Note: the PDK is modified. The flow below ran on IHP SG13G2 with a modified .lib file, in which the cells' delays, pin capacitances and power were randomly rescaled. The results are therefore not those of the original IHP SG13G2. The other PDK files (.lef, .gds, wire RC) are unchanged.

**config.mk**
```make
export PLATFORM = ihp-sg13g2
export DESIGN_NAME = alu_req_arbiter_flat
export DESIGN_NICKNAME = d
export VERILOG_FILES = /design/src/rtl/alu_req_arbiter_pkg.sv /design/src/rtl/alu_req_arbiter_if.sv /design/src/rtl/ALU.sv /design/src/rtl/alu_rr_arb.sv /design/src/rtl/alu_req_arbiter.sv /design/src/flat_wrapper.sv
export SDC_FILE = /design/constraint.sdc
export NUM_CORES = 1
export LEC_CHECK = 0
export BUFFER_PORTS_ARGS = -buffer_cell sg13g2_buf_2
export CAP_MARGIN = 10
export CORE_MARGIN = 35
export CORE_UTILIZATION = 40
export CTS_CLUSTER_SIZE = 6
export DETAILED_ROUTE_END_ITERATION = 16
export LIB_FILES = /design/modified/sg13g2_stdcell_typ_1p20V_25C.lib
export SLEW_MARGIN = 20
export SYNTH_ARGS = -nofsm -noshare
export SYNTH_HDL_FRONTEND = slang
export SYNTH_SLANG_ARGS = --single-unit
```
**constraint.sdc**
```tcl
create_clock -name clk -period 2.15 [get_ports clk]
set_clock_uncertainty 0.1 [all_clocks]
set_input_delay 0.1075 -clock clk [delete_from_list [all_inputs] [get_ports clk]]
set_output_delay 0.1075 -clock clk [all_outputs]
set_load 0.03 [all_outputs]
```
**src/rtl/alu_req_arbiter_pkg.sv**
```systemverilog
`default_nettype none
// ============================================================================
// Module   : alu_arb_pkg
// Purpose  : Shared types and constants for the two-requester ALU arbiter.
// Revision : 1.0 - initial release
// ============================================================================
package alu_arb_pkg;

    localparam int NUM_REQ    = 2;
    localparam int DEF_WIDTH  = 8;
    localparam int DEF_OPCODE = 3;

    typedef enum logic [1:0] {
        ST_IDLE = 2'd0,
        ST_EXEC = 2'd1,
        ST_RESP = 2'd2
    } state_t;

endpackage
`default_nettype wire

```
**src/rtl/alu_req_arbiter_if.sv**
```systemverilog
`default_nettype none
// ============================================================================
// Module   : alu_req_arbiter_if
// Purpose  : Request/response bundle between requesters and the ALU arbiter.
// Revision : 1.0 - initial release
// ============================================================================
interface alu_req_arbiter_if #(
    parameter int WIDTH  = 8,
    parameter int OPCODE = 3
);
    import alu_arb_pkg::*;

    logic [NUM_REQ-1:0] req_valid;
    logic [NUM_REQ-1:0] req_ready;
    logic [WIDTH-1:0]   req0_a;
    logic [WIDTH-1:0]   req0_b;
    logic [OPCODE-1:0]  req0_op;
    logic [WIDTH-1:0]   req1_a;
    logic [WIDTH-1:0]   req1_b;
    logic [OPCODE-1:0]  req1_op;
    logic               rsp_valid;
    logic               rsp_ready;
    logic               rsp_id;
    logic [WIDTH-1:0]   rsp_data;
    logic               rsp_carry;
    logic               rsp_zero;
    logic               rsp_slt;
    logic               rsp_err;

    modport master (
        output req_valid, req0_a, req0_b, req0_op, req1_a, req1_b, req1_op, rsp_ready,
        input  req_ready, rsp_valid, rsp_id, rsp_data, rsp_carry, rsp_zero, rsp_slt, rsp_err
    );

    modport slave (
        input  req_valid, req0_a, req0_b, req0_op, req1_a, req1_b, req1_op, rsp_ready,
        output req_ready, rsp_valid, rsp_id, rsp_data, rsp_carry, rsp_zero, rsp_slt, rsp_err
    );

endinterface
`default_nettype wire

```
**src/rtl/ALU.sv**
```systemverilog
`default_nettype none
// ============================================================================
// Module   : ALU
// Purpose  : Combinational ALU core: add/sub/and/or/xor/slt/not with status flags.
// Revision : 1.0 - initial release
// ============================================================================
module ALU #(
    parameter int WIDTH  = 8,
    parameter int OPCODE = 3
) (
    input  wire logic [WIDTH-1:0]  a,
    input  wire logic [WIDTH-1:0]  b,
    input  wire logic [OPCODE-1:0] opcode,
    input  wire logic              valid_data,
    output logic      [WIDTH-1:0]  data_out,
    output logic                   carry_out,
    output logic                   zero_flag,
    output logic                   slt_flag,
    output logic                   valid_flag
);

    logic [WIDTH:0] w_sum;
    logic           w_slt;
    logic           w_valid_op;

    always_comb begin
        w_sum      = '0;
        w_valid_op = 1'b1;
        w_slt      = ($signed(a) < $signed(b));
        data_out   = '0;
        carry_out  = 1'b0;
        case (opcode)
            OPCODE'(0): begin
                w_sum     = {1'b0, a} + {1'b0, b};
                data_out  = w_sum[WIDTH-1:0];
                carry_out = w_sum[WIDTH];
            end
            // Carry on subtract is the borrow out.
            OPCODE'(1): begin
                w_sum     = {1'b0, a} - {1'b0, b};
                data_out  = w_sum[WIDTH-1:0];
                carry_out = w_sum[WIDTH];
            end
            OPCODE'(2): data_out = a & b;
            OPCODE'(3): data_out = a | b;
            OPCODE'(4): data_out = a ^ b;
            OPCODE'(5): data_out = {{(WIDTH-1){1'b0}}, w_slt};
            OPCODE'(6): data_out = ~a;
            default:    w_valid_op = 1'b0;
        endcase
        zero_flag  = (data_out == '0);
        slt_flag   = w_slt;
        valid_flag = valid_data & w_valid_op;
    end

endmodule
`default_nettype wire

```
**src/rtl/alu_rr_arb.sv**
```systemverilog
`default_nettype none
// ============================================================================
// Module   : alu_rr_arb
// Purpose  : Two-input round-robin grant; the requester not granted last wins a tie.
// Revision : 1.0 - initial release
// ============================================================================
module alu_rr_arb
    import alu_arb_pkg::*;
(
    input  wire logic [NUM_REQ-1:0] req_valid,
    input  wire logic               last_grant,
    output logic      [NUM_REQ-1:0] grant,
    output logic                    grant_id
);

    always_comb begin
        grant    = '0;
        grant_id = 1'b0;
        if (&req_valid) begin
            grant_id = ~last_grant;
        end else begin
            grant_id = req_valid[1];
        end
        if (|req_valid) begin
            grant[grant_id] = 1'b1;
        end
    end

endmodule
`default_nettype wire

```
**src/rtl/alu_req_arbiter.sv**
```systemverilog
`default_nettype none
// ============================================================================
// Module   : alu_req_arbiter
// Purpose  : Shares one ALU between two requesters: grant, execute, respond.
// Revision : 1.0 - initial release
// ============================================================================
module alu_req_arbiter
    import alu_arb_pkg::*;
#(
    parameter int WIDTH  = DEF_WIDTH,
    parameter int OPCODE = DEF_OPCODE
) (
    input  wire logic        clk,
    input  wire logic        rst_n,
    alu_req_arbiter_if.slave bus
);

    state_t             r_state;
    state_t             w_next_state;
    logic               r_last_grant;
    logic [WIDTH-1:0]   r_a;
    logic [WIDTH-1:0]   r_b;
    logic [OPCODE-1:0]  r_op;
    logic               r_id;
    logic               r_rsp_id;
    logic [WIDTH-1:0]   r_rsp_data;
    logic               r_rsp_carry;
    logic               r_rsp_zero;
    logic               r_rsp_slt;
    logic               r_rsp_err;

    logic [NUM_REQ-1:0] w_grant;
    logic               w_grant_id;
    logic [NUM_REQ-1:0] w_req_ready;
    logic               w_accept;
    logic               w_alu_valid;
    logic [WIDTH-1:0]   w_alu_data;
    logic               w_alu_carry;
    logic               w_alu_zero;
    logic               w_alu_slt;
    logic               w_alu_vflag;

    alu_rr_arb u_arb (
        .req_valid  (bus.req_valid),
        .last_grant (r_last_grant),
        .grant      (w_grant),
        .grant_id   (w_grant_id)
    );

    ALU #(
        .WIDTH  (WIDTH),
        .OPCODE (OPCODE)
    ) u_alu (
        .a          (r_a),
        .b          (r_b),
        .opcode     (r_op),
        .valid_data (w_alu_valid),
        .data_out   (w_alu_data),
        .carry_out  (w_alu_carry),
        .zero_flag  (w_alu_zero),
        .slt_flag   (w_alu_slt),
        .valid_flag (w_alu_vflag)
    );

    always_comb begin
        w_next_state = r_state;
        w_req_ready  = '0;
        w_alu_valid  = 1'b0;
        case (r_state)
            ST_IDLE: begin
                w_req_ready = w_grant;
                if (|(bus.req_valid & w_grant)) begin
                    w_next_state = ST_EXEC;
                end
            end
            ST_EXEC: begin
                w_alu_valid  = 1'b1;
                w_next_state = ST_RESP;
            end
            ST_RESP: begin
                if (bus.rsp_ready) begin
                    w_next_state = ST_IDLE;
                end
            end
            default: w_next_state = ST_IDLE;
        endcase
    end

    assign w_accept = (r_state == ST_IDLE) && (|(bus.req_valid & w_grant));

    always_ff @(posedge clk or negedge rst_n) begin
        if (!rst_n) begin
            r_state      <= ST_IDLE;
            r_last_grant <= 1'b1;
            r_a          <= '0;
            r_b          <= '0;
            r_op         <= '0;
            r_id         <= 1'b0;
            r_rsp_id     <= 1'b0;
            r_rsp_data   <= '0;
            r_rsp_carry  <= 1'b0;
            r_rsp_zero   <= 1'b0;
            r_rsp_slt    <= 1'b0;
            r_rsp_err    <= 1'b0;
        end else begin
            r_state <= w_next_state;
            if (w_accept) begin
                r_a  <= w_grant_id ? bus.req1_a  : bus.req0_a;
                r_b  <= w_grant_id ? bus.req1_b  : bus.req0_b;
                r_op <= w_grant_id ? bus.req1_op : bus.req0_op;
                r_id <= w_grant_id;
            end
            // Priority only moves once the operation has actually executed.
            if (r_state == ST_EXEC) begin
                r_last_grant <= r_id;
                r_rsp_id     <= r_id;
                r_rsp_data   <= w_alu_data;
                r_rsp_carry  <= w_alu_carry;
                r_rsp_zero   <= w_alu_zero;
                r_rsp_slt    <= w_alu_slt;
                r_rsp_err    <= ~w_alu_vflag;
            end
        end
    end

    assign bus.req_ready = w_req_ready;
    assign bus.rsp_valid = (r_state == ST_RESP);
    assign bus.rsp_id    = r_rsp_id;
    assign bus.rsp_data  = r_rsp_data;
    assign bus.rsp_carry = r_rsp_carry;
    assign bus.rsp_zero  = r_rsp_zero;
    assign bus.rsp_slt   = r_rsp_slt;
    assign bus.rsp_err   = r_rsp_err;

endmodule
`default_nettype wire

```
**src/flat_wrapper.sv**
```systemverilog
// flat-port wrapper written by rule: the top's interface ports become plain ports
module alu_req_arbiter_flat import alu_arb_pkg::*;
#(
    parameter int WIDTH  = DEF_WIDTH,
    parameter int OPCODE = DEF_OPCODE
)
  (clk, rst_n, bus_req_valid, bus_req0_a, bus_req0_b, bus_req0_op, bus_req1_a, bus_req1_b, bus_req1_op, bus_rsp_ready, bus_req_ready, bus_rsp_valid, bus_rsp_id, bus_rsp_data, bus_rsp_carry, bus_rsp_zero, bus_rsp_slt, bus_rsp_err);
  alu_req_arbiter_if #(.WIDTH(WIDTH), .OPCODE(OPCODE)) bus_i ();
  input  wire logic clk;
  input  wire logic rst_n;
  input wire logic [$bits(bus_i.req_valid)-1:0] bus_req_valid;
  input wire logic [$bits(bus_i.req0_a)-1:0] bus_req0_a;
  input wire logic [$bits(bus_i.req0_b)-1:0] bus_req0_b;
  input wire logic [$bits(bus_i.req0_op)-1:0] bus_req0_op;
  input wire logic [$bits(bus_i.req1_a)-1:0] bus_req1_a;
  input wire logic [$bits(bus_i.req1_b)-1:0] bus_req1_b;
  input wire logic [$bits(bus_i.req1_op)-1:0] bus_req1_op;
  input wire logic [$bits(bus_i.rsp_ready)-1:0] bus_rsp_ready;
  output wire logic [$bits(bus_i.req_ready)-1:0] bus_req_ready;
  output wire logic [$bits(bus_i.rsp_valid)-1:0] bus_rsp_valid;
  output wire logic [$bits(bus_i.rsp_id)-1:0] bus_rsp_id;
  output wire logic [$bits(bus_i.rsp_data)-1:0] bus_rsp_data;
  output wire logic [$bits(bus_i.rsp_carry)-1:0] bus_rsp_carry;
  output wire logic [$bits(bus_i.rsp_zero)-1:0] bus_rsp_zero;
  output wire logic [$bits(bus_i.rsp_slt)-1:0] bus_rsp_slt;
  output wire logic [$bits(bus_i.rsp_err)-1:0] bus_rsp_err;
  assign bus_i.req_valid = bus_req_valid;
  assign bus_i.req0_a = bus_req0_a;
  assign bus_i.req0_b = bus_req0_b;
  assign bus_i.req0_op = bus_req0_op;
  assign bus_i.req1_a = bus_req1_a;
  assign bus_i.req1_b = bus_req1_b;
  assign bus_i.req1_op = bus_req1_op;
  assign bus_i.rsp_ready = bus_rsp_ready;
  assign bus_req_ready = bus_i.req_ready;
  assign bus_rsp_valid = bus_i.rsp_valid;
  assign bus_rsp_id = bus_i.rsp_id;
  assign bus_rsp_data = bus_i.rsp_data;
  assign bus_rsp_carry = bus_i.rsp_carry;
  assign bus_rsp_zero = bus_i.rsp_zero;
  assign bus_rsp_slt = bus_i.rsp_slt;
  assign bus_rsp_err = bus_i.rsp_err;
  alu_req_arbiter #(.WIDTH(WIDTH), .OPCODE(OPCODE)) u_core (.clk(clk), .rst_n(rst_n), .bus(bus_i));
endmodule
```
**ihp-sg13g2_excerpts/config.mk**
```make
# Excerpt of ihp-sg13g2/config.mk
# The design's config.mk overrides what is set with ?=.
export DONT_USE_CELLS += \
sg13g2_lgcp_1 \
sg13g2_sighold \
sg13g2_slgcp_1 \
sg13g2_dfrbp_2
export IO_PLACER_V ?= Metal2
export IO_PLACER_H ?= Metal3
export CORE_MARGIN ?= 17.5
export PLACE_DENSITY ?= 0.65
export MIN_ROUTING_LAYER    ?= Metal2
export MAX_ROUTING_LAYER    ?= Metal5
```
**ihp-sg13g2_excerpts/tech.lef**
```lef
# Excerpt of ihp-sg13g2/lef/sg13g2_tech.lef
LAYER Metal2
  TYPE ROUTING ;
  DIRECTION VERTICAL ;
  PITCH 0.48 ;
  WIDTH 0.20 ;
END Metal2
LAYER Metal3
  TYPE ROUTING ;
  DIRECTION HORIZONTAL ;
  PITCH 0.42 ;
  WIDTH 0.20 ;
END Metal3
LAYER Metal4
  TYPE ROUTING ;
  DIRECTION VERTICAL ;
  PITCH 0.48 ;
  WIDTH 0.20 ;
END Metal4
LAYER Metal5
  TYPE ROUTING ;
  DIRECTION HORIZONTAL ;
  PITCH 0.42 ;
  WIDTH 0.20 ;
END Metal5
# Excerpt of ihp-sg13g2/lef/sg13g2_stdcell.lef
SITE CoreSite
  CLASS CORE ;
  SIZE 0.48 BY 3.78 ;
END CoreSite
```
**ihp-sg13g2_excerpts/setRC.tcl**
```tcl
# Excerpt of ihp-sg13g2/setRC.tcl
# kohm/um and pF/um, for estimates until the routed wires are extracted.
set_layer_rc -layer Metal2 -resistance 2.53519E-03 -capacitance 1.69121E-04
set_layer_rc -layer Metal3 -resistance 1.54329E-03 -capacitance 1.82832E-04
set_layer_rc -layer Metal4 -resistance 6.31424E-04 -capacitance 1.66454E-04
set_layer_rc -layer Metal5 -resistance 6.84051E-04 -capacitance 8.57431E-05
set_wire_rc -signal -resistance 2.07259E-03 -capacitance 1.73072E-04
set_wire_rc -clock -resistance 2.48603E-03 -capacitance 1.44812E-04
```
**ihp-sg13g2_excerpts/modified/cells.lib**
```liberty
/* Modified .lib (not the original IHP SG13G2 values) */
/* An excerpt, not the whole library; the values are the modified ones that the flow read. It holds,
   for a selection of cell families, the type with the most total area after synthesis of the first
   run. It also covers part of the worst setup path after synthesis of the first run. Some of that
   path's arcs have their delay table, with only the index points near the path's slews and loads.
   Of an arc's conditions, only those that set its delay on the path are kept. Further tables are
   examples, with their first few index points only. Everything else is left out. */
/* /design/modified/sg13g2_stdcell_typ_1p20V_25C.lib (modified) */
library (sg13g2_stdcell_typ_1p20V_25C) {
  delay_model : table_lookup;
  capacitive_load_unit (1,pf);
  leakage_power_unit : "1pW";
  time_unit : "1ns";
  voltage_unit : "1V";
  nom_voltage : 1.2;
  power_lut_template (POWER_7x7ds1) {
    variable_1 : input_transition_time;
    variable_2 : total_output_net_capacitance;
  }
  lu_table_template (TIMING_DELAY_7x7ds1) {
    variable_1 : input_net_transition;
    variable_2 : total_output_net_capacitance;
  }
  power_lut_template (passive_POWER_7x1ds1) {
    variable_1 : input_transition_time;
  }
  cell (sg13g2_a21oi_1) {
    area : 9.072;
    cell_leakage_power : 101.885;
    pin (Y) {
      direction : "output";
      function : "!((A1*A2)+B1)";
      max_capacitance : 0.3;
    }
    pin (A1) {
      direction : "input";
      capacitance : 0.00262211;
    }
    pin (A2) {
      direction : "input";
      capacitance : 0.00265306;
    }
    pin (B1) {
      direction : "input";
      capacitance : 0.00250411;
    }
  }
  cell (sg13g2_a221oi_1) {
    area : 14.5152;
    pin (Y) {
      direction : "output";
      function : "!((A1*A2)+(B1*B2)+C1)";
      max_capacitance : 0.3;
      timing () {
        related_pin : "A2";
        timing_sense : negative_unate;
        timing_type : combinational;
        when : "(A1 * B1 * !B2 * !C1)";
        cell_rise (TIMING_DELAY_7x7ds1) {
          index_1 ("0.0186, 0.0966");
          index_2 ("0.001, 0.0234");
          values ( \
            "0.102014, 0.27372", \
            "0.128044, 0.300831" \
          );
        }
      }
    }
    pin (A1) {
      direction : "input";
      capacitance : 0.0025809;
    }
    pin (A2) {
      direction : "input";
      capacitance : 0.00261215;
    }
    pin (B1) {
      direction : "input";
      capacitance : 0.00254434;
    }
    pin (B2) {
      direction : "input";
      capacitance : 0.00262791;
    }
    pin (C1) {
      direction : "input";
      capacitance : 0.00248463;
    }
  }
  cell (sg13g2_and2_1) {
    area : 9.072;
    cell_leakage_power : 111.464;
    pin (X) {
      direction : "output";
      function : "(A*B)";
      max_capacitance : 0.3;
      timing () {
        related_pin : "A";
        timing_sense : positive_unate;
        timing_type : combinational;
        cell_rise (TIMING_DELAY_7x7ds1) {
          index_1 ("0.0186, 0.0966");
          index_2 ("0.001, 0.0234, 0.039");
          values ( \
            "0.0583418, 0.118872, 0.157331", \
            "0.0866687, 0.148056, 0.186447" \
          );
        }
      }
    }
    pin (A) {
      direction : "input";
      capacitance : 0.0020849;
    }
    pin (B) {
      direction : "input";
      capacitance : 0.00207962;
    }
  }
  cell (sg13g2_buf_8) {
    area : 23.5872;
    cell_leakage_power : 561.079;
    pin (X) {
      direction : "output";
      function : "A";
      max_capacitance : 2.4;
      timing () {
        related_pin : "A";
        timing_sense : positive_unate;
        timing_type : combinational;
        cell_rise (TIMING_DELAY_7x7ds1) {
          index_1 ("0.0186, 0.0966, 0.174");
          index_2 ("0.001, 0.1872");
          values ( \
            "0.0480485, 0.110691", \
            "0.0805635, 0.144218", \
            "0.101717, 0.16706" \
          );
        }
      }
    }
    pin (A) {
      direction : "input";
      capacitance : 0.00650999;
    }
  }
  cell (sg13g2_dfrbpq_1) {
    area : 48.9888;
    cell_leakage_power : 219.522;
    pin (Q) {
      direction : "output";
      function : "IQ";
      max_capacitance : 0.3;
      timing () {
        related_pin : "CLK";
        timing_sense : non_unate;
        timing_type : rising_edge;
        cell_rise (TIMING_DELAY_7x7ds1) {
          index_1 ("0.0186, 0.0966");
          index_2 ("0.001, 0.0234, 0.039");
          values ( \
            "0.151623, 0.214909, 0.256926", \
            "0.188067, 0.251911, 0.29404" \
          );
        }
      }
    }
    pin (CLK) {
      direction : "input";
      capacitance : 0.00216035;
      internal_power () {
        rise_power (passive_POWER_7x1ds1) {
          index_1 ("0.0186, 0.0966, 0.174");
          values ( \
            "0.00927931, 0.00895482, 0.008977" \
          );
        }
      }
    }
    pin (D) {
      direction : "input";
      capacitance : 0.0011073;
    }
    pin (RESET_B) {
      direction : "input";
      capacitance : 0.00396759;
    }
    ff (IQ,IQN) {
      clear : "RESET_B'";
      clocked_on : "CLK";
      next_state : "D";
    }
  }
  cell (sg13g2_inv_1) {
    area : 5.4432;
    cell_leakage_power : 37.8019;
    pin (Y) {
      direction : "output";
      function : "!(A)";
      max_capacitance : 0.3;
      timing () {
        related_pin : "A";
        timing_sense : negative_unate;
        timing_type : combinational;
        cell_rise (TIMING_DELAY_7x7ds1) {
          index_1 ("0.0186, 0.0966, 0.174");
          index_2 ("0.001, 0.0234, 0.039");
          values ( \
            "0.0213873, 0.0882928, 0.133262", \
            "0.0414267, 0.132474, 0.179236", \
            "0.0514377, 0.167471, 0.219686" \
          );
        }
      }
    }
    pin (A) {
      direction : "input";
      capacitance : 0.00272408;
    }
  }
  cell (sg13g2_mux2_1) {
    area : 18.144;
    cell_leakage_power : 187.218;
    pin (X) {
      direction : "output";
      function : "(!S*A0)+(S*A1)";
      max_capacitance : 0.3;
      timing () {
        related_pin : "S";
        timing_sense : negative_unate;
        timing_type : combinational;
        when : "(A0 * !A1)";
        cell_fall (TIMING_DELAY_7x7ds1) {
          index_1 ("0.0966, 0.174");
          index_2 ("0.001, 0.0234");
          values ( \
            "0.149633, 0.207057", \
            "0.168141, 0.225463" \
          );
        }
      }
      internal_power () {
        related_pin : "S";
        rise_power (POWER_7x7ds1) {
          index_1 ("0.0186, 0.0966, 0.174");
          index_2 ("0.001, 0.0234");
          values ( \
            "0.00980291, 0.010214", \
            "0.00970426, 0.0100945", \
            "0.00967057, 0.00998431" \
          );
        }
      }
    }
    pin (A0) {
      direction : "input";
      capacitance : 0.00275274;
    }
    pin (A1) {
      direction : "input";
      capacitance : 0.00285576;
    }
    pin (S) {
      direction : "input";
      capacitance : 0.00499981;
    }
  }
  cell (sg13g2_nand2_1) {
    area : 7.2576;
    cell_leakage_power : 50.3723;
    pin (Y) {
      direction : "output";
      function : "!(A*B)";
      max_capacitance : 0.3;
    }
    pin (A) {
      direction : "input";
      capacitance : 0.00230874;
    }
    pin (B) {
      direction : "input";
      capacitance : 0.0023825;
    }
  }
  cell (sg13g2_nand4_1) {
    area : 10.8864;
    pin (Y) {
      direction : "output";
      function : "!(A*B*C*D)";
      max_capacitance : 0.3;
      timing () {
        related_pin : "A";
        timing_sense : negative_unate;
        timing_type : combinational;
        cell_fall (TIMING_DELAY_7x7ds1) {
          index_1 ("0.0186, 0.0966, 0.174");
          index_2 ("0.001, 0.0234");
          values ( \
            "0.0794277, 0.328332", \
            "0.115764, 0.374606", \
            "0.141367, 0.420816" \
          );
        }
      }
    }
    pin (A) {
      direction : "input";
      capacitance : 0.00229682;
    }
    pin (B) {
      direction : "input";
      capacitance : 0.00240827;
    }
    pin (C) {
      direction : "input";
      capacitance : 0.00242326;
    }
    pin (D) {
      direction : "input";
      capacitance : 0.00239947;
    }
  }
  cell (sg13g2_nor2_1) {
    area : 7.2576;
    cell_leakage_power : 70.485;
    pin (Y) {
      direction : "output";
      function : "!(A+B)";
      max_capacitance : 0.3;
    }
    pin (A) {
      direction : "input";
      capacitance : 0.00279743;
    }
    pin (B) {
      direction : "input";
      capacitance : 0.00268554;
    }
  }
  cell (sg13g2_nor3_2) {
    area : 16.3296;
    pin (Y) {
      direction : "output";
      function : "!(A+B+C)";
      max_capacitance : 0.6;
      timing () {
        related_pin : "A";
        timing_sense : negative_unate;
        timing_type : combinational;
        cell_fall (TIMING_DELAY_7x7ds1) {
          index_1 ("0.0966, 0.174, 0.3294");
          index_2 ("0.001, 0.0468");
          values ( \
            "0.0634071, 0.143665", \
            "0.0832782, 0.184709", \
            "0.110648, 0.24734" \
          );
        }
      }
    }
    pin (A) {
      direction : "input";
      capacitance : 0.00529891;
    }
    pin (B) {
      direction : "input";
      capacitance : 0.00529166;
    }
    pin (C) {
      direction : "input";
      capacitance : 0.0051261;
    }
  }
  cell (sg13g2_o21ai_1) {
    area : 9.072;
    cell_leakage_power : 65.8528;
    pin (Y) {
      direction : "output";
      function : "!((A1+A2)*B1)";
      max_capacitance : 0.3;
      timing () {
        related_pin : "A2";
        timing_sense : negative_unate;
        timing_type : combinational;
        cell_rise (TIMING_DELAY_7x7ds1) {
          index_1 ("0.0186, 0.0966, 0.174");
          index_2 ("0.001, 0.0234, 0.039");
          values ( \
            "0.0538051, 0.199055, 0.297837", \
            "0.0808656, 0.231833, 0.330939", \
            "0.0998586, 0.263851, 0.36336" \
          );
        }
      }
      internal_power () {
        related_pin : "B1";
        rise_power (POWER_7x7ds1) {
          index_1 ("0.0186, 0.0966, 0.174");
          index_2 ("0.001, 0.0234, 0.039");
          values ( \
            "0.0017434, 0.00227209, 0.00226424", \
            "0.00158552, 0.00202911, 0.00206923", \
            "0.00173816, 0.0018802, 0.00202057" \
          );
        }
      }
    }
    pin (A1) {
      direction : "input";
      capacitance : 0.0030344;
    }
    pin (A2) {
      direction : "input";
      capacitance : 0.00300654;
    }
    pin (B1) {
      direction : "input";
      capacitance : 0.00288867;
    }
  }
  cell (sg13g2_or3_1) {
    area : 12.7008;
    cell_leakage_power : 53.6461;
    pin (X) {
      direction : "output";
      function : "(A+B+C)";
      max_capacitance : 0.3;
      timing () {
        related_pin : "A";
        timing_sense : positive_unate;
        timing_type : combinational;
        cell_rise (TIMING_DELAY_7x7ds1) {
          index_1 ("0.0186, 0.0966, 0.174");
          index_2 ("0.001, 0.0234, 0.039");
          values ( \
            "0.060683, 0.124265, 0.165353", \
            "0.0991155, 0.163068, 0.204118", \
            "0.125245, 0.190224, 0.231238" \
          );
        }
      }
    }
    pin (A) {
      direction : "input";
      capacitance : 0.00274988;
    }
    pin (B) {
      direction : "input";
      capacitance : 0.00267929;
    }
    pin (C) {
      direction : "input";
      capacitance : 0.00254726;
    }
  }
  cell (sg13g2_xor2_1) {
    area : 14.5152;
    cell_leakage_power : 144.157;
    pin (X) {
      direction : "output";
      function : "(A^B)";
      max_capacitance : 0.3;
      timing () {
        related_pin : "A";
        timing_sense : non_unate;
        timing_type : combinational;
        cell_rise (TIMING_DELAY_7x7ds1) {
          index_1 ("0.0186, 0.0966");
          index_2 ("0.001, 0.0234, 0.039");
          values ( \
            "0.0886766, 0.287907, 0.42436", \
            "0.131883, 0.337888, 0.474785" \
          );
        }
      }
    }
    pin (A) {
      direction : "input";
      capacitance : 0.00649216;
    }
    pin (B) {
      direction : "input";
      capacitance : 0.00580324;
    }
  }
}
```
# results with the modified .lib
# Word-level counts from Yosys, hierarchy flattened
# Index checks and enable logic that the tools add are counted.
[totals]
reg_bits = 36
in_bits = 43
output_inout_bits = 16
word_cells = 60
[op_classes]
n_addsub = 2
n_lt_le_gt_ge = 3
n_eq_ne = 10
muxes = 15
bitwise = 8
reduce_logical = 10
[ops]
columns = ["cell", "n"]
rows = [
  ["$pmux 8 s7", 1],
  ["$mux 8", 2],
  ["$add 8x8->9", 1],
  ["$eq 3x3->1 const B", 3],
  ["$sub 8x8->9", 1],
  ["$and 8x8->8", 1],
  ["$logic_not 8->1", 1],
  ["$lt 8x8->1", 1],
  ["$mux 2", 4],
  ["$not 8->8", 1],
  ["$or 8x8->8", 1],
  ["$xor 8x8->8", 1],
  ["$reduce_or 7->1", 1],
  ["$eq 3x2->1 const B", 2],
  ["$pmux 2 s3", 1],
  ["$mux 1", 4],
  ["$ne 2x2->1 const B", 2],
  ["$reduce_and 2->1", 2],
  ["$reduce_or 2->1", 2],
  ["$eq 3x1->1 const B", 1],
  ["$logic_not 3->1", 1],
  ["$mux 3", 1],
  ["$and 2x2->2", 1],
  ["$eq 2x1->1 const B", 1],
  ["other kinds (9)", 11],
]

# Depth between registers and ports, before layout
# Gate-level depths: netlist of the first run.
[depth]
ltp_word = 11
mapped_depth = 11
depth_no_buf = 9

# Cells and area by module
# Synthesis of the first run repeated with hierarchy kept, for this count alone.
[hier_totals]
cells_unflattened = 385
hier_area_um2 = 5595.2
[by_module_without_submodules]
columns = ["mod", "instances", "cells_per_inst", "area_per_inst_um2", "seq_area_each_um2"]
rows = [
  ["alu_req_arbiter", 1, 107, 2919.3, 1763.6],
  ["ALU", 1, 273, 2636.0, 0.0],
  ["alu_rr_arb", 1, 5, 39.9, 0.0],
]

# Worst setup path before layout of the first run
# No wires, ideal clock.
[synth_path]
path_kind = "register to register"
startpoint = "register u_core.r_b[0]"
endpoint = "register u_core.r_rsp_zero, in the netlist u_core.bus.rsp_zero"
setup_time_ns = 0.124
t_arrival_ns = 1.482
required_ns = 1.926
slack_ns = 0.443
stages_incl_launch_ff = 11
n_path_buf = 1
period_less_slack_ns = 1.707
path_cell_list = "dfrbpq_1 -> buf_8 -> nor2b_2 -> a221oi_1 -> nor4_1 -> nor3_2 -> a22oi_1 -> mux2_1 -> a221oi_1 -> nand4_1 -> o21ai_1"
[synth_via]
elab_chain_cells = 3
elab_cells_between_ends = 8
cone_classes = "add/sub (2); order compare (1); mux (1); bitwise (3); reduce/logical (1)"
[synth_rtl]
columns = ["item", "line", "source"]
rows = [
  ["from (decl)", "alu_req_arbiter.sv:22", "logic [WIDTH-1:0] r_b;"],
  ["from (signal assigned)", "alu_req_arbiter.sv:109", "r_b <= w_grant_id ? bus.req1_b : bus.req0_b;"],
  ["$sub 8x8->9 (tied with other cells)", "ALU.sv:40", "w_sum = {1'b0, a} - {1'b0, b};"],
  ["$pmux 8 s7 *", "ALU.sv:32", "case (opcode)"],
  ["$logic_not 8->1 *", "ALU.sv:51", "zero_flag = (data_out == '0);"],
  ["to (signal assigned)", "alu_req_arbiter.sv:119", "r_rsp_zero <= w_alu_zero;"],
  ["to (decl)", "alu_req_arbiter.sv:28", "logic r_rsp_zero;"],
]
# Every way passes the cells marked *; elsewhere a longest branch is shown, timed or not.
# A chain may end at the register's enable or synchronous reset.

# Worst setup path after layout of the first run
[layout_path]
startpoint = "register u_core.r_a[1]"
endpoint = "register u_core.r_rsp_zero, in the netlist u_core.bus.rsp_zero"
[layout_via]
elab_chain_cells = 3
elab_cells_between_ends = 9
cone_classes = "add/sub (2); order compare (1); mux (1); bitwise (4); reduce/logical (1)"
[layout_rtl]
columns = ["item", "line", "source"]
rows = [
  ["from (decl)", "alu_req_arbiter.sv:21", "logic [WIDTH-1:0] r_a;"],
  ["from (signal assigned)", "alu_req_arbiter.sv:108", "r_a <= w_grant_id ? bus.req1_a : bus.req0_a;"],
  ["$sub 8x8->9 (tied with other cells)", "ALU.sv:40", ""],
  ["$pmux 8 s7 *", "ALU.sv:32", ""],
  ["$logic_not 8->1 *", "ALU.sv:51", ""],
]
# Marks and branches as above.

# The excerpt's cells in the synthesized netlist of the first run
[synth_cells_by_type]
columns = ["cell_type", "n", "area_um2"]
rows = [
  ["dfrbpq_1", 36, 1763.6],
  ["o21ai_1", 53, 480.8],
  ["mux2_1", 17, 308.4],
  ["nand2_1", 39, 283.0],
  ["a21oi_1", 25, 226.8],
  ["nor2_1", 26, 188.7],
  ["buf_8", 6, 141.5],
  ["a221oi_1", 9, 130.6],
  ["inv_1", 23, 125.2],
  ["xor2_1", 7, 101.6],
  ["and2_1", 8, 72.6],
  ["nand4_1", 6, 65.3],
  ["nor3_2", 2, 32.7],
  ["or3_1", 2, 25.4],
  ["types not in the excerpt (22)", 112, 1202.3],
  ["total", 371, 5148.6],
]

# Cell delays on the worst setup path before layout of the first run
# No wires, ideal clock.
[synth_path_start]
path_kind = "register to register"
launch_clk_at_ns = 0.0000
[synth_arcs]
columns = ["cell_type", "arc", "edges", "input_slew_ns", "load_pF", "cell_delay_ns"]
rows = [
  ["dfrbpq_1", "CLK to Q", "rise to rise", 0.0000, 0.0066, 0.1588],
  ["buf_8", "A to X", "rise to rise", 0.0376, 0.0259, 0.0644],
  ["nor2b_2", "B_N to Y", "rise to rise", 0.0234, 0.0233, 0.1646],
  ["a221oi_1", "B2 to Y", "rise to fall", 0.1291, 0.0110, 0.1174],
  ["nor4_1", "C to Y", "fall to rise", 0.0962, 0.0052, 0.1930],
  ["nor3_2", "A to Y", "rise to fall", 0.1727, 0.0091, 0.1008],
  ["a22oi_1", "A2 to Y", "fall to rise", 0.0653, 0.0159, 0.1443],
  ["mux2_1", "S to X", "rise to fall", 0.1516, 0.0026, 0.1668],
  ["a221oi_1", "A2 to Y", "fall to rise", 0.0304, 0.0055, 0.1404],
  ["nand4_1", "A to Y", "rise to fall", 0.1192, 0.0028, 0.1450],
  ["o21ai_1", "A2 to Y", "fall to rise", 0.1178, 0.0011, 0.0867],
]
[synth_capture]
t_arrival_ns = 1.4822
required_ns = 1.9255
slack_ns = 0.4434

# results with the modified .lib
==> results of run 1 <==
## placed cells by master, fill, tap and decap left out, types with 2 or more instances in the layout
master                instances
sg13g2_xnor2_1                3
sg13g2_nand2_1               39
sg13g2_nor3_1                12
sg13g2_a21o_1                 7
sg13g2_dfrbpq_1              36
sg13g2_buf_2                 65
sg13g2_a221oi_1               9
sg13g2_inv_1                 22
sg13g2_nor4_2                 2
sg13g2_nor2b_2                2
sg13g2_nand2b_1              11
sg13g2_or3_1                  2
sg13g2_buf_4                  9
sg13g2_and3_1                 2
sg13g2_dlygate4sd3_1         14
sg13g2_mux2_1                17
sg13g2_nor2b_1               11
sg13g2_nand3b_1               2
sg13g2_nand4_1                6
sg13g2_nand3_1                9
sg13g2_xor2_1                 7
sg13g2_nor4_1                 5
sg13g2_nor3_2                 2
sg13g2_nor2_1                26
sg13g2_a22oi_1               17
sg13g2_o21ai_1               53
sg13g2_and2_1                 8
sg13g2_buf_1                 33
sg13g2_a21oi_1               25
## flip-flops by register name, summed over array words and instances (netlist names)
name	cells
u_core.r_id	1
u_core.bus.rsp_data	8
u_core.r_last_grant	1
u_core.bus.rsp_id	1
u_core.bus.rsp_zero	1
u_core.r_b	8
u_core.r_a	8
u_core.bus.rsp_err	1
u_core.r_state	2
u_core.bus.rsp_slt	1
u_core.r_op	3
u_core.bus.rsp_carry	1
## final timing paths
| check | from | endpoint | slack (ps) | cells after the start |
|---|---|---|---|---|
| worst min register to register | u_core.r_id | u_core.r_last_grant | 170 | 1 |
| worst max-delay path | u_core.r_a[1] | u_core.bus.rsp_zero | 150 | 10 |
| worst max register to register | u_core.r_a[1] | u_core.bus.rsp_zero | 150 | 10 |
| worst min-delay path | bus_req0_op[1] | u_core.r_op[1] | 10 | 3 |
| max in group asynchronous | rst_n | u_core.bus.rsp_carry | 1230 | 4 |
| min in group asynchronous | rst_n | u_core.r_b[7] | 320 | 2 |
## cells in the mapped netlist (2+ instances only)
cell	n
sg13g2_nor4_2	2
sg13g2_nand2_1	39
sg13g2_nor3_2	2
sg13g2_nand3b_1	2
sg13g2_a21o_1	7
sg13g2_inv_1	23
sg13g2_and3_1	2
sg13g2_buf_8	6
sg13g2_xnor2_1	3
sg13g2_a221oi_1	9
sg13g2_buf_1	17
sg13g2_o21ai_1	53
sg13g2_mux2_1	17
sg13g2_xor2_1	7
sg13g2_a21oi_1	25
sg13g2_or3_1	2
sg13g2_nor2_1	26
sg13g2_dfrbpq_1	36
sg13g2_nand4_1	6
sg13g2_buf_4	4
sg13g2_a22oi_1	17
sg13g2_and2_1	8
sg13g2_nor4_1	5
sg13g2_nand2b_1	11
sg13g2_nor2b_1	11
sg13g2_nor2b_2	2
sg13g2_nor3_1	12
sg13g2_nand3_1	9
## logic make-up after synthesis
| family | share of synthesized area (%) |
|---|---|
| xor+xnor | 2.82 |
| buf+inv | 9.59 |
| mux | 6.38 |
| simple gates | 25.1 |
| compound gates | 21.9 |
| flops | 34.3 |
## what timing repair did
action / CTS / global route
endpoints found under the hold margin: 8 / 6
setup buffers: 0 / 1
resized for setup: 0 / 1
setup endpoints to repair: 0 / 1
hold buffers: 11 / 3
## worst max-delay path: cells and delay by family, from the launching register on
kind	cells	cell delay [ps]
simple gates	4	680
compound gates	3	450
xor+xnor	1	230
buf+inv	2	210
flops	1	210
## stage by stage
step | total power [uW] | cells | util (%) | area (um2) | hold slack, ps
after CTS | 3890 | 460 | 47.6 | 5910 | 0.632
final | 3910 | 464 | 48.1 | 5970 | 9.54
after global placement | 3480 | 436 | 44.8 | 5570 | 161
after detailed placement | 3520 | 436 | 44.8 | 5570 | 164
after global routing | 4250 | 464 | 48.1 | 5970 | 5.64
after floorplan | 3020 | 371 | - | 5150 | 102
## metal layers
layer	vias up	track usage (%)	share of wire (%)
Metal5	-	0	0
Metal4	0	0	3.7
Metal3	89	8.16	45
Metal2	1342	12.7	52
Metal1	1509	-	-
## power by group
| group | total, uW | internal (uW) | switching (uW) |
|---|---|---|---|
| clock | 330 | 192 | 138 |
| combinational | 2230 | 848 | 1380 |
| sequential | 1350 | 1150 | 203 |
| total | 3910 | 2190 | 1720 |
## area by class of cell
class | count | area, um2
inverter | 23 | 127
clock buffer | 13 | 167
sequential | 36 | 1760
fill | 784 | 6450
multi-input combinational | 284 | 2890
timing repair buffer | 108 | 1020
==> flow_summary.rst, run 1 <==
.. list-table::
   :header-rows: 1

   * - Metric
     - Value
   * - Outcome
     - completed
   * - Setup repair after global routing missed its margin
     - false
   * - Vertical die dimension
     - 183 um
   * - Routed wirelength normalized by instance count
     - 27.4 um
   * - Min Clock Period, post-route
     - 2000 ps
   * - Number of port buffers
     - 58
   * - Fraction of post-synthesis cell area in the top cell type by area
     - 34.3%
   * - Clock Tree Root
     - sg13g2_buf_4
   * - Transition at the pin with the smallest max-transition slack
     - 405 ps
   * - Number of diodes
     - 0
   * - Worst Slack Setup Final
     - 152 ps
   * - Worst stage delay on the critical path
     - 240 ps
   * - Core footprint
     - 12400 um2
   * - Estimated wirelength of the detail-placed design
     - 10.5 mm
   * - Data arrival time at the worst-slack endpoint
     - 1950 ps
   * - Data required time at the worst endpoint
     - 2110 ps
   * - Synth Cell Area
     - 5150 um2
   * - Number of endpoints failing setup at the final stage
     - 0
   * - Category of the critical setup timing path
     - reg -> reg
   * - Area growth syn-to-layout
     - 16.0%
   * - Initial DRT Pass Iterations
     - 4
   * - H-tree depth reported by CTS
     - 3
   * - Number of global-route vias before repair
     - 2949
   * - Leading cell types by total area after synthesis
     - sg13g2_dfrbpq_1 (34%), sg13g2_o21ai_1 (9.3%), sg13g2_mux2_1 (6.0%), sg13g2_nand2_1 (5.5%), sg13g2_a21oi_1 (4.4%)
   * - Number of clock sinks
     - 36
   * - Netlist cell types
     - 36
   * - Clock transition at path regs
     - 30 ps
   * - Number of violations of the max-capacitance limit
     - 0
   * - Global-route total usage across every layer
     - 5.10%
   * - Cell repeated most along the worst path
     - sg13g2_o21ai_1
   * - Remaining antenna violation count
     - 0
   * - Pre-CTS worst setup slack
     - 166 ps
   * - Wire length the detailed router placed on Metal2
     - 6.55 mm
   * - Max stage delay cell, worst path
     - sg13g2_a221oi_1
   * - Worst hold-check path type
     - in -> reg
   * - Count of unresolved DRC violations after routing
     - 0
   * - Area of the die
     - 33700 um2
   * - Post-Synthesis Net Count
     - 414
   * - Total clock buffers created by CTS
     - 9
   * - Worst slew margin
     - 83.8%
   * - Antenna violations before repair
     - 0
   * - Flip-flop cell with the highest count after synthesis
     - sg13g2_dfrbpq_1
   * - Synthesis warning total
     - 1
   * - Crit start category
     - flip-flop
   * - Total Routed Length
     - 12.7 mm
   * - First-pass GRT wire length
     - 19.6 mm
   * - Average via count per standard cell
     - 6.34
   * - Pins over their fanout limit
     - 0
   * - Final nets
     - 505
   * - Metal3 Routed Length
     - 5.69 mm
   * - Number of instances in the synthesized netlist
     - 371
   * - Syn Area/Cell
     - 13.9 um2
   * - Worst-path cell chain
     - buf_1 -> inv_2 -> a221oi_1 -> nor4_1 -> nor3_2 -> xor2_1 -> o21ai_1 -> nor4_2 -> nand4_1 -> o21ai_1
   * - Final estimated routing congestion in global placement
     - 0.503
   * - Sequential area share after synthesis
     - 34.3%
   * - Die width
     - 183 um
   * - Ratio of cells with drive above 1 in the final layout
     - 18.5%
   * - Max Clock Freq
     - 0.500 GHz
   * - Number of hold violations in the final report
     - 0
   * - TritonCTS clock tree
     - done
   * - Worst voltage drop across the vdd grid
     - 7860 uV
   * - Number of pins exceeding their max-slew limit in the final report
     - 0
   * - I/O pin total
     - 59
   * - Sum Neg Setup Slack
     - 0 ps
   * - Starting Density
     - 41.5%
   * - Number of buffers on the longest clock path
     - 2
   * - Iteration-0 DRC Markers
     - 125
   * - Maximum number of pins on one net before global-route repair
     - 9
   * - Leakage power summed over all cells
     - 0.357 uW
   * - Metal4 WL
     - 469 um
   * - Kind of capture point of the worst setup path
     - flip-flop
   * - Number of core rows
     - 29
   * - Number of storage elements in the synthesis netlist
     - 36
   * - Maximum net fanout on the critical path
     - 6
   * - Vias post-DR
     - 2940
   * - Post-synthesis cell type with the largest combined area
     - sg13g2_dfrbpq_1
   * - Post-route clock period utilization
     - 92.9%
   * - N_taps
     - 0
   * - Gr ovfl total
     - 0
   * - P per Cell Area
     - 654 nW/um2
   * - Insertion delay to the later sink of the worst-skew pair
     - 180 ps
No activity file was read; power rests on OpenSTA's default activity.
==> inputs of run 2 (changes only) <==
--- a/config.mk
+++ b/config.mk
@@ -5,13 +5,17 @@
 export SDC_FILE = /design/constraint.sdc
 export NUM_CORES = 1
 export LEC_CHECK = 0
+export ABC_AREA = 1
 export BUFFER_PORTS_ARGS = -buffer_cell sg13g2_buf_2
 export CAP_MARGIN = 10
+export CELL_PAD_IN_SITES_DETAIL_PLACEMENT = 1
+export CELL_PAD_IN_SITES_GLOBAL_PLACEMENT = 1
 export CORE_MARGIN = 35
-export CORE_UTILIZATION = 40
+export CORE_UTILIZATION = 42
 export CTS_CLUSTER_SIZE = 6
 export DETAILED_ROUTE_END_ITERATION = 16
 export LIB_FILES = /design/modified/sg13g2_stdcell_typ_1p20V_25C.lib
+export PLACE_DENSITY_LB_ADDON = 0.1
 export SLEW_MARGIN = 20
 export SYNTH_ARGS = -nofsm -noshare
 export SYNTH_HDL_FRONTEND = slang
# results with the modified .lib
==> flow_summary.rst, run 2 <==
.. list-table::
   :header-rows: 1

   * - Metric
     - Value
   * - Number of port buffers
     - 58 (unchanged)
   * - Min Clock Period, post-route
     - 1750 ps (was 2000 ps)
   * - Post-Synthesis Net Count
     - 380 (was 414)
   * - Number of global-route vias before repair
     - 2749 (was 2949)
   * - Setup repair after global routing missed its margin
     - false (unchanged)
   * - Number of clock sinks
     - 36 (unchanged)
   * - Synthesis warning total
     - 1 (unchanged)
   * - Worst hold-check path type
     - in -> reg (unchanged)
   * - Netlist cell types
     - 25 (was 36)
   * - Final estimated routing congestion in global placement
     - 0.519 (was 0.503)
   * - Total clock buffers created by CTS
     - 9 (unchanged)
   * - P per Cell Area
     - 608 nW/um2 (was 654 nW/um2)
   * - Cts repair resizes
     - 0 (unchanged)
   * - Kind of capture point of the worst setup path
     - flip-flop (unchanged)
   * - Number of violations of the max-capacitance limit
     - 0 (unchanged)
   * - H-tree depth reported by CTS
     - 3 (unchanged)
   * - Flip-flop cell with the highest count after synthesis
     - sg13g2_dfrbpq_1 (unchanged)
   * - Crit start category
     - flip-flop (unchanged)
   * - Number of diodes
     - 0 (unchanged)
   * - Final nets
     - 483 (was 505)
   * - Global-route total usage across every layer
     - 5.44% (was 5.10%)
   * - Area growth syn-to-layout
     - 27.5% (was 16.0%)
   * - Max Clock Freq
     - 0.572 GHz (was 0.500 GHz)
   * - Die width
     - 172 um (was 183 um)
   * - Filler Cell Count
     - 727 (was 784)
   * - Routed wirelength normalized by instance count
     - 27.2 um (was 27.4 um)
   * - Data required time at the worst endpoint
     - 2120 ps (was 2110 ps)
   * - Antenna violations before repair
     - 0 (unchanged)
   * - Ranking of synthesized cells by instance count
     - sg13g2_inv_1 (61), sg13g2_nor2_1 (47), sg13g2_a21oi_1 (38) (was sg13g2_o21ai_1 (53), sg13g2_nand2_1 (39), sg13g2_dfrbpq_1 (36))
   * - Number of core rows
     - 26 (was 29)
   * - Proportion of synthesized area in mux cells
     - 1.26% (was 6.38%)
   * - Data arrival time at the worst-slack endpoint
     - 1710 ps (was 1950 ps)
   * - Xor-xnor portion of the synthesized cell area
     - 0.336% (was 2.82%)
   * - Total setup buffers inserted after CTS
     - 0 (unchanged)
   * - Vias post-DR
     - 2517 (was 2940)
   * - Category of the critical setup timing path
     - reg -> reg (unchanged)
   * - Number of buffers on the longest clock path
     - 2 (unchanged)
   * - Post-route clock period utilization
     - 81.2% (was 92.9%)
   * - Syn Area/Cell
     - 12.8 um2 (was 13.9 um2)
   * - TritonCTS clock tree
     - done (unchanged)
   * - Maximum number of pins on one net before global-route repair
     - 9 (unchanged)
   * - Remaining antenna violation count
     - 0 (unchanged)
   * - Outcome
     - completed (unchanged)
   * - First-pass GRT wire length
     - 17.8 mm (was 19.6 mm)
   * - I/O pin total
     - 59 (unchanged)
   * - Starting Density
     - 43.5% (was 41.5%)
   * - Total Routed Length
     - 12.0 mm (was 12.7 mm)
   * - Count of unresolved DRC violations after routing
     - 0 (unchanged)
   * - Estimated wirelength of the detail-placed design
     - 9.32 mm (was 10.5 mm)
   * - Library cell with the highest instance count after synthesis
     - sg13g2_inv_1 (was sg13g2_o21ai_1)
   * - Leading cell types by total area after synthesis
     - sg13g2_dfrbpq_1 (41%), sg13g2_a21oi_1 (8.0%), sg13g2_nor2_1 (7.9%), sg13g2_inv_1 (7.7%), sg13g2_a22oi_1 (7.0%) (was sg13g2_dfrbpq_1 (34%), sg13g2_o21ai_1 (9.3%), sg13g2_mux2_1 (6.0%), sg13g2_nand2_1 (5.5%), sg13g2_a21oi_1 (4.4%))
   * - Insertion delay to the later sink of the worst-skew pair
     - 180 ps (about the same)
   * - Wire length the detailed router placed on Metal2
     - 6.26 mm (was 6.55 mm)
   * - Vertical die dimension
     - 172 um (was 183 um)
   * - Worst slew margin
     - 86.6% (was 83.8%)
   * - Clock Tree Root
     - sg13g2_buf_4 (unchanged)
   * - Number of hold violations in the final report
     - 0 (unchanged)
   * - Sum Neg Setup Slack
     - 0 ps (unchanged)
   * - Clock transition at path regs
     - 40 ps (was 30 ps)
   * - Area of the die
     - 29400 um2 (was 33700 um2)
   * - Gr ovfl total
     - 0 (unchanged)
   * - Leading cell type in the layout, fill and taps excluded
     - sg13g2_buf_2 (unchanged)
   * - Share of the synthesized area in compound gates (AO/OA/AOI/OAI)
     - 25.5% (was 21.9%)
   * - Fraction of post-synthesis cell area in the top cell type by area
     - 40.8% (was 34.3%)
   * - Transition at the pin with the smallest max-transition slack
     - 336 ps (was 405 ps)
   * - Synth Cell Area
     - 4330 um2 (was 5150 um2)
   * - Number of storage elements in the synthesis netlist
     - 36 (unchanged)
   * - Number of endpoints failing setup at the final stage
     - 0 (unchanged)
   * - Core footprint
     - 9950 um2 (was 12400 um2)
   * - Post-synthesis cell type with the largest combined area
     - sg13g2_dfrbpq_1 (unchanged)
   * - Highest routed layer
     - Metal5 (was Metal4)
   * - Hold Slack
     - 11.4 ps (was 9.54 ps)
   * - Initial DRT Pass Iterations
     - 4 (unchanged)
   * - Maximum net fanout on the critical path
     - 4 (was 6)
   * - Commonest cells after routing, fill and taps aside
     - sg13g2_buf_2 (62), sg13g2_inv_1 (61), sg13g2_nor2_1 (47) (was sg13g2_buf_2 (65), sg13g2_o21ai_1 (53), sg13g2_nand2_1 (39))
   * - Number of pins exceeding their max-slew limit in the final report
     - 0 (unchanged)
   * - Pins over their fanout limit
     - 0 (unchanged)
   * - Metal4 WL
     - 190 um (was 469 um)
   * - Metal3 Routed Length
     - 5.55 mm (was 5.69 mm)
   * - Sequential area share after synthesis
     - 40.8% (was 34.3%)
   * - Iteration-0 DRC Markers
     - 122 (was 125)
   * - Worst voltage drop across the vdd grid
     - 5690 uV (was 7860 uV)
   * - Leakage power summed over all cells
     - 0.215 uW (was 0.357 uW)
   * - Ratio of cells with drive above 1 in the final layout
     - 23.8% (was 18.5%)
   * - N_taps
     - 0 (unchanged)
   * - Largest family of logic cells by synthesized area
     - compound AO/OA/AOI/OAI gates (was simple AND/OR/NAND/NOR gates)
   * - Average via count per standard cell
     - 5.69 (was 6.34)
   * - Share of synthesized cell area in and, or, nand and nor gates
     - 21.1% (was 25.1%)
   * - Number of instances in the synthesized netlist
     - 337 (was 371)
run 2: worst paths after layout:
path                       cells past startpoint              startpoint  slack, ps                     end
max                                           14           u_core.r_a[0]        400     u_core.bus.rsp_zero
min                                            3           bus_req0_b[1]         10           u_core.r_b[1]
max reg2reg                                   14           u_core.r_a[0]        400     u_core.bus.rsp_zero
min reg2reg                                    2  u_core.bus.rsp_data[1]        170  u_core.bus.rsp_data[1]
max in group asynchronous                      4                   rst_n       1220           u_core.r_a[0]
min in group asynchronous                      2                   rst_n        290  u_core.bus.rsp_data[6]
run 2: report_power, final:
group | switching (uW) | internal (uW)
Combinational | 1120 | 592
Sequential | 167 | 1140
Clock | 137 | 192
run 2: what timing repair did:
item / CTS / global route
endpoints found under the hold margin: 19 / 1
hold buffers: 27 / 1
setup endpoints to repair: 0 / 0
run 2: kinds of logic after synthesis:
group                     count (synthesis)
AOI/OAI and AO/OA                       110
xor gates and xnor gates                  1
buffers and inverters                    80
DFF                                      36
muxes                                     3
and+or+nand+nor                         107
run 2: layout make-up:
type	instances	area [um2]	share of cell area, %
Multi-Input combinational cell	221	2090	37.9
Sequential cell	36	1760	32.0
Timing Repair Buffer	102	1100	19.9
Inverter	70	397	7.20
Clock buffer	13	167	3.03
run 2: critical path: stages, from the launching register on:
cell	delay (ps)
sg13g2_dfrbpq_1	210
sg13g2_nand2_2	150
sg13g2_o21ai_1	210
sg13g2_a21oi_1	110
sg13g2_o21ai_1	50
sg13g2_nand3_1	150
sg13g2_nor2_2	100
sg13g2_nand2_2	80
sg13g2_nor2_2	70
sg13g2_nand2_2	70
sg13g2_nor2_2	70
sg13g2_nand3_1	110
sg13g2_nor2_1	80
sg13g2_a21oi_1	60
sg13g2_inv_1	30
run 2: through the flow:
step	power (uW)	instances	area (um2)	utilization (%)	setup slack (ps)
after global routing	3640	442	5520	55.4	202
after floorplan	2380	337	4330	-	694
after CTS	3360	441	5500	55.2	399
after detailed placement	2900	401	4890	49.1	413
after global placement	2830	401	4890	49.1	490
final	3360	442	5520	55.4	403
run 2: per-layer routing:
metal,track usage (%),vias to the layer above
Metal4,0,2
Metal5,0,-
Metal1,-,1350
Metal2,12.8,1138
Metal3,9.33,27
==> inputs of run 3 (changes only) <==
--- a/config.mk
+++ b/config.mk
@@ -5,13 +5,13 @@
 export SDC_FILE = /design/constraint.sdc
 export NUM_CORES = 1
 export LEC_CHECK = 0
-export ABC_AREA = 1
+export ABC_AREA = 0
 export BUFFER_PORTS_ARGS = -buffer_cell sg13g2_buf_2
 export CAP_MARGIN = 10
 export CELL_PAD_IN_SITES_DETAIL_PLACEMENT = 1
 export CELL_PAD_IN_SITES_GLOBAL_PLACEMENT = 1
 export CORE_MARGIN = 35
-export CORE_UTILIZATION = 42
+export CORE_UTILIZATION = 44
 export CTS_CLUSTER_SIZE = 6
 export DETAILED_ROUTE_END_ITERATION = 16
 export LIB_FILES = /design/modified/sg13g2_stdcell_typ_1p20V_25C.lib
==> constraint.sdc (replaced) <==
create_clock -name clk -period 1.68 [get_ports clk]
set_clock_uncertainty 0.1 [all_clocks]
set_input_delay 0.084 -clock clk [delete_from_list [all_inputs] [get_ports clk]]
set_output_delay 0.084 -clock clk [all_outputs]
set_load 0.03 [all_outputs]
# results with the modified .lib
==> flow_summary.rst, run 3 (synthesis results as in run 1) <==
.. list-table::
   :header-rows: 1

   * - Metric
     - Value
   * - Global-route total usage across every layer
     - 6.67% (was 5.44%)
   * - Total clock buffers created by CTS
     - 9 (unchanged)
   * - Crit start category
     - flip-flop (unchanged)
   * - Ratio of cells with drive above 1 in the final layout
     - 22.6% (was 23.8%)
   * - Critical hold path startpoint
     - bus_req1_a[1] (was bus_req0_b[1])
   * - Area after detailed placement
     - 6030 um2 (was 4890 um2)
   * - Number of diodes
     - 0 (unchanged)
   * - Data arrival time at the worst-slack endpoint
     - 1840 ps (was 1710 ps)
   * - Worst Slack Setup Final
     - -190 ps (was 403 ps)
   * - Gr ovfl total
     - 0 (unchanged)
   * - Estimated wirelength of the detail-placed design
     - 12.5 mm (was 9.32 mm)
   * - Number of clock sinks
     - 36 (unchanged)
   * - Final estimated routing congestion in global placement
     - 0.523 (was 0.519)
   * - H-tree depth reported by CTS
     - 3 (unchanged)
   * - N_taps
     - 0 (unchanged)
   * - Pins over their fanout limit
     - 0 (unchanged)
   * - Starting Density
     - 46.7% (was 43.5%)
   * - Setup repair after global routing missed its margin
     - true (was false)
   * - Clock transition at path regs
     - 40 ps (about the same)
   * - Routed wirelength normalized by instance count
     - 28.4 um (was 27.2 um)
   * - Remaining antenna violation count
     - 0 (unchanged)
   * - First-pass GRT wire length
     - 23.9 mm (was 17.8 mm)
   * - Count of unresolved DRC violations after routing
     - 0 (unchanged)
   * - I/O pin total
     - 59 (unchanged)
   * - Area of the die
     - 31700 um2 (was 29400 um2)
   * - Number of global-route vias before repair
     - 3375 (was 2749)
   * - Reg-to-reg critical path startpoint
     - u_core.r_a[1] (was u_core.r_a[0])
   * - Post-route clock period utilization
     - 111% (was 81.2%)
   * - Iteration-0 DRC Markers
     - 236 (was 122)
   * - Min Clock Period, post-route
     - 1870 ps (was 1750 ps)
   * - Number of violations of the max-capacitance limit
     - 0 (unchanged)
   * - Area growth syn-to-layout
     - 33.7% (was 27.5%)
   * - Initial DRT Pass Iterations
     - 4 (unchanged)
   * - Average via count per standard cell
     - 6.08 (was 5.69)
   * - TritonCTS clock tree
     - done (unchanged)
   * - Number of placed instances, taps included
     - 496 (was 401)
   * - Number of endpoints failing setup at the final stage
     - 6 (was 0)
   * - Number of hold violations in the final report
     - 0 (unchanged)
   * - Data required time at the worst endpoint
     - 1650 ps (was 2120 ps)
   * - Number of port buffers
     - 58 (unchanged)
   * - Violations in the final reports
     - negative setup slack
   * - Number of buffers on the longest clock path
     - 2 (unchanged)
   * - Launching element of the worst setup path
     - u_core.r_a[1] (was u_core.r_a[0])
   * - Clock Tree Root
     - sg13g2_buf_4 (unchanged)
   * - Commonest cells after routing, fill and taps aside
     - sg13g2_buf_1 (107), sg13g2_buf_2 (84), sg13g2_o21ai_1 (53) (was sg13g2_buf_2 (62), sg13g2_inv_1 (61), sg13g2_nor2_1 (47))
   * - Transition at the pin with the smallest max-transition slack
     - 380 ps (was 336 ps)
   * - Maximum number of pins on one net before global-route repair
     - 9 (unchanged)
   * - Number of pins exceeding their max-slew limit in the final report
     - 0 (unchanged)
   * - Antenna violations before repair
     - 0 (unchanged)
   * - Category of the critical setup timing path
     - reg -> reg (unchanged)
   * - Maximum net fanout on the critical path
     - 6 (was 4)
   * - Post-route insts no fill
     - 563 (was 442)
   * - Leading cell type in the layout, fill and taps excluded
     - sg13g2_buf_1 (was sg13g2_buf_2)
   * - Max Clock Freq
     - 0.535 GHz (was 0.572 GHz)
   * - Total Routed Length
     - 16.0 mm (was 12.0 mm)
   * - Number of core rows
     - 27 (was 26)
   * - Final nets
     - 604 (was 483)
   * - Worst slew margin
     - 84.8% (was 86.6%)
   * - Core footprint
     - 11000 um2 (was 9950 um2)
   * - Vias post-DR
     - 3423 (was 2517)
   * - Final Instance Area
     - 6880 um2 (was 5520 um2)
   * - Vertical die dimension
     - 178 um (was 172 um)
   * - Post-layout utilization of the core
     - 62.5% (was 55.4%)
   * - Insertion delay to the later sink of the worst-skew pair
     - 190 ps (was 180 ps)
   * - Outcome
     - finished, violations left (was completed)
   * - Kind of capture point of the worst setup path
     - flip-flop (unchanged)
   * - Worst hold-check path type
     - in -> reg (unchanged)
   * - Die width
     - 178 um (was 172 um)
-- run 3: final timing paths --
path / to / slack [ps] / depth (start not counted)
setup / recovery: u_core.bus.rsp_data[3] / -190 / 14
setup reg to reg: u_core.bus.rsp_data[3] / -190 / 14
min in group asynchronous: u_core.r_state[1] / 310 / 2
max in group asynchronous: u_core.bus.rsp_zero / 750 / 4
hold reg to reg: u_core.r_last_grant / 180 / 1
hold / removal: u_core.r_a[1] / 20 / 3
-- run 3: area by class of cell --
type	count	area [um2]
inverters	23	125
clock buffers	13	167
fillers	821	4140
repair buffers	207	1830
flip-flops and latches	36	1770
multi-input cells	284	2990
-- run 3: layer usage --
metal	GRT usage (%)	wire [um]	up-vias
Metal4	0.139	734	2
Metal1	-	-	1719
Metal3	9.67	6630	109
Metal5	0	20	-
Metal2	17.8	8620	1593
-- run 3: what timing repair did --
action,4_1_cts,5_1_grt
gates resized for setup,15,19
cloned,0,0
hold buffers,17,2
setup endpoints to repair,7,17
endpoints found under the hold margin,9,5
pin swaps,23,19
setup buffers,18,21
-- run 3: through the flow --
| step | hold WS [ps] | TNS [ps] | setup WS, ps |
|---|---|---|---|
| 4_1_cts | 1.22 | -635 | -174 |
| 5_1_grt | 8.01 | -1550 | -316 |
| 3_5_place_dp | 156 | -579 | -235 |
| 6_report | 22.1 | -655 | -190 |
| 2_1_floorplan | 78.1 | -21.3 | -21.3 |
| 3_3_place_gp | 154 | -257 | -180 |
-- run 3: worst max-delay path: stages (launching register included) --
cell and delay [ps]:
sg13g2_dfrbpq_2 200, sg13g2_nand3_1 160, sg13g2_a221oi_1 130, sg13g2_buf_2 100, sg13g2_xnor2_1 160, sg13g2_nand2b_1 170, sg13g2_a21o_1 100, sg13g2_nand3_1 170
sg13g2_buf_1 90, sg13g2_buf_1 60, sg13g2_buf_1 50, sg13g2_buf_1 50, sg13g2_buf_1 50, sg13g2_buf_2 70, sg13g2_mux2_2 110
Power of run 3 is left out: the tool's default activity adds up to more than one toggle a clock period on the data nets, which glitch-free logic cannot reach.
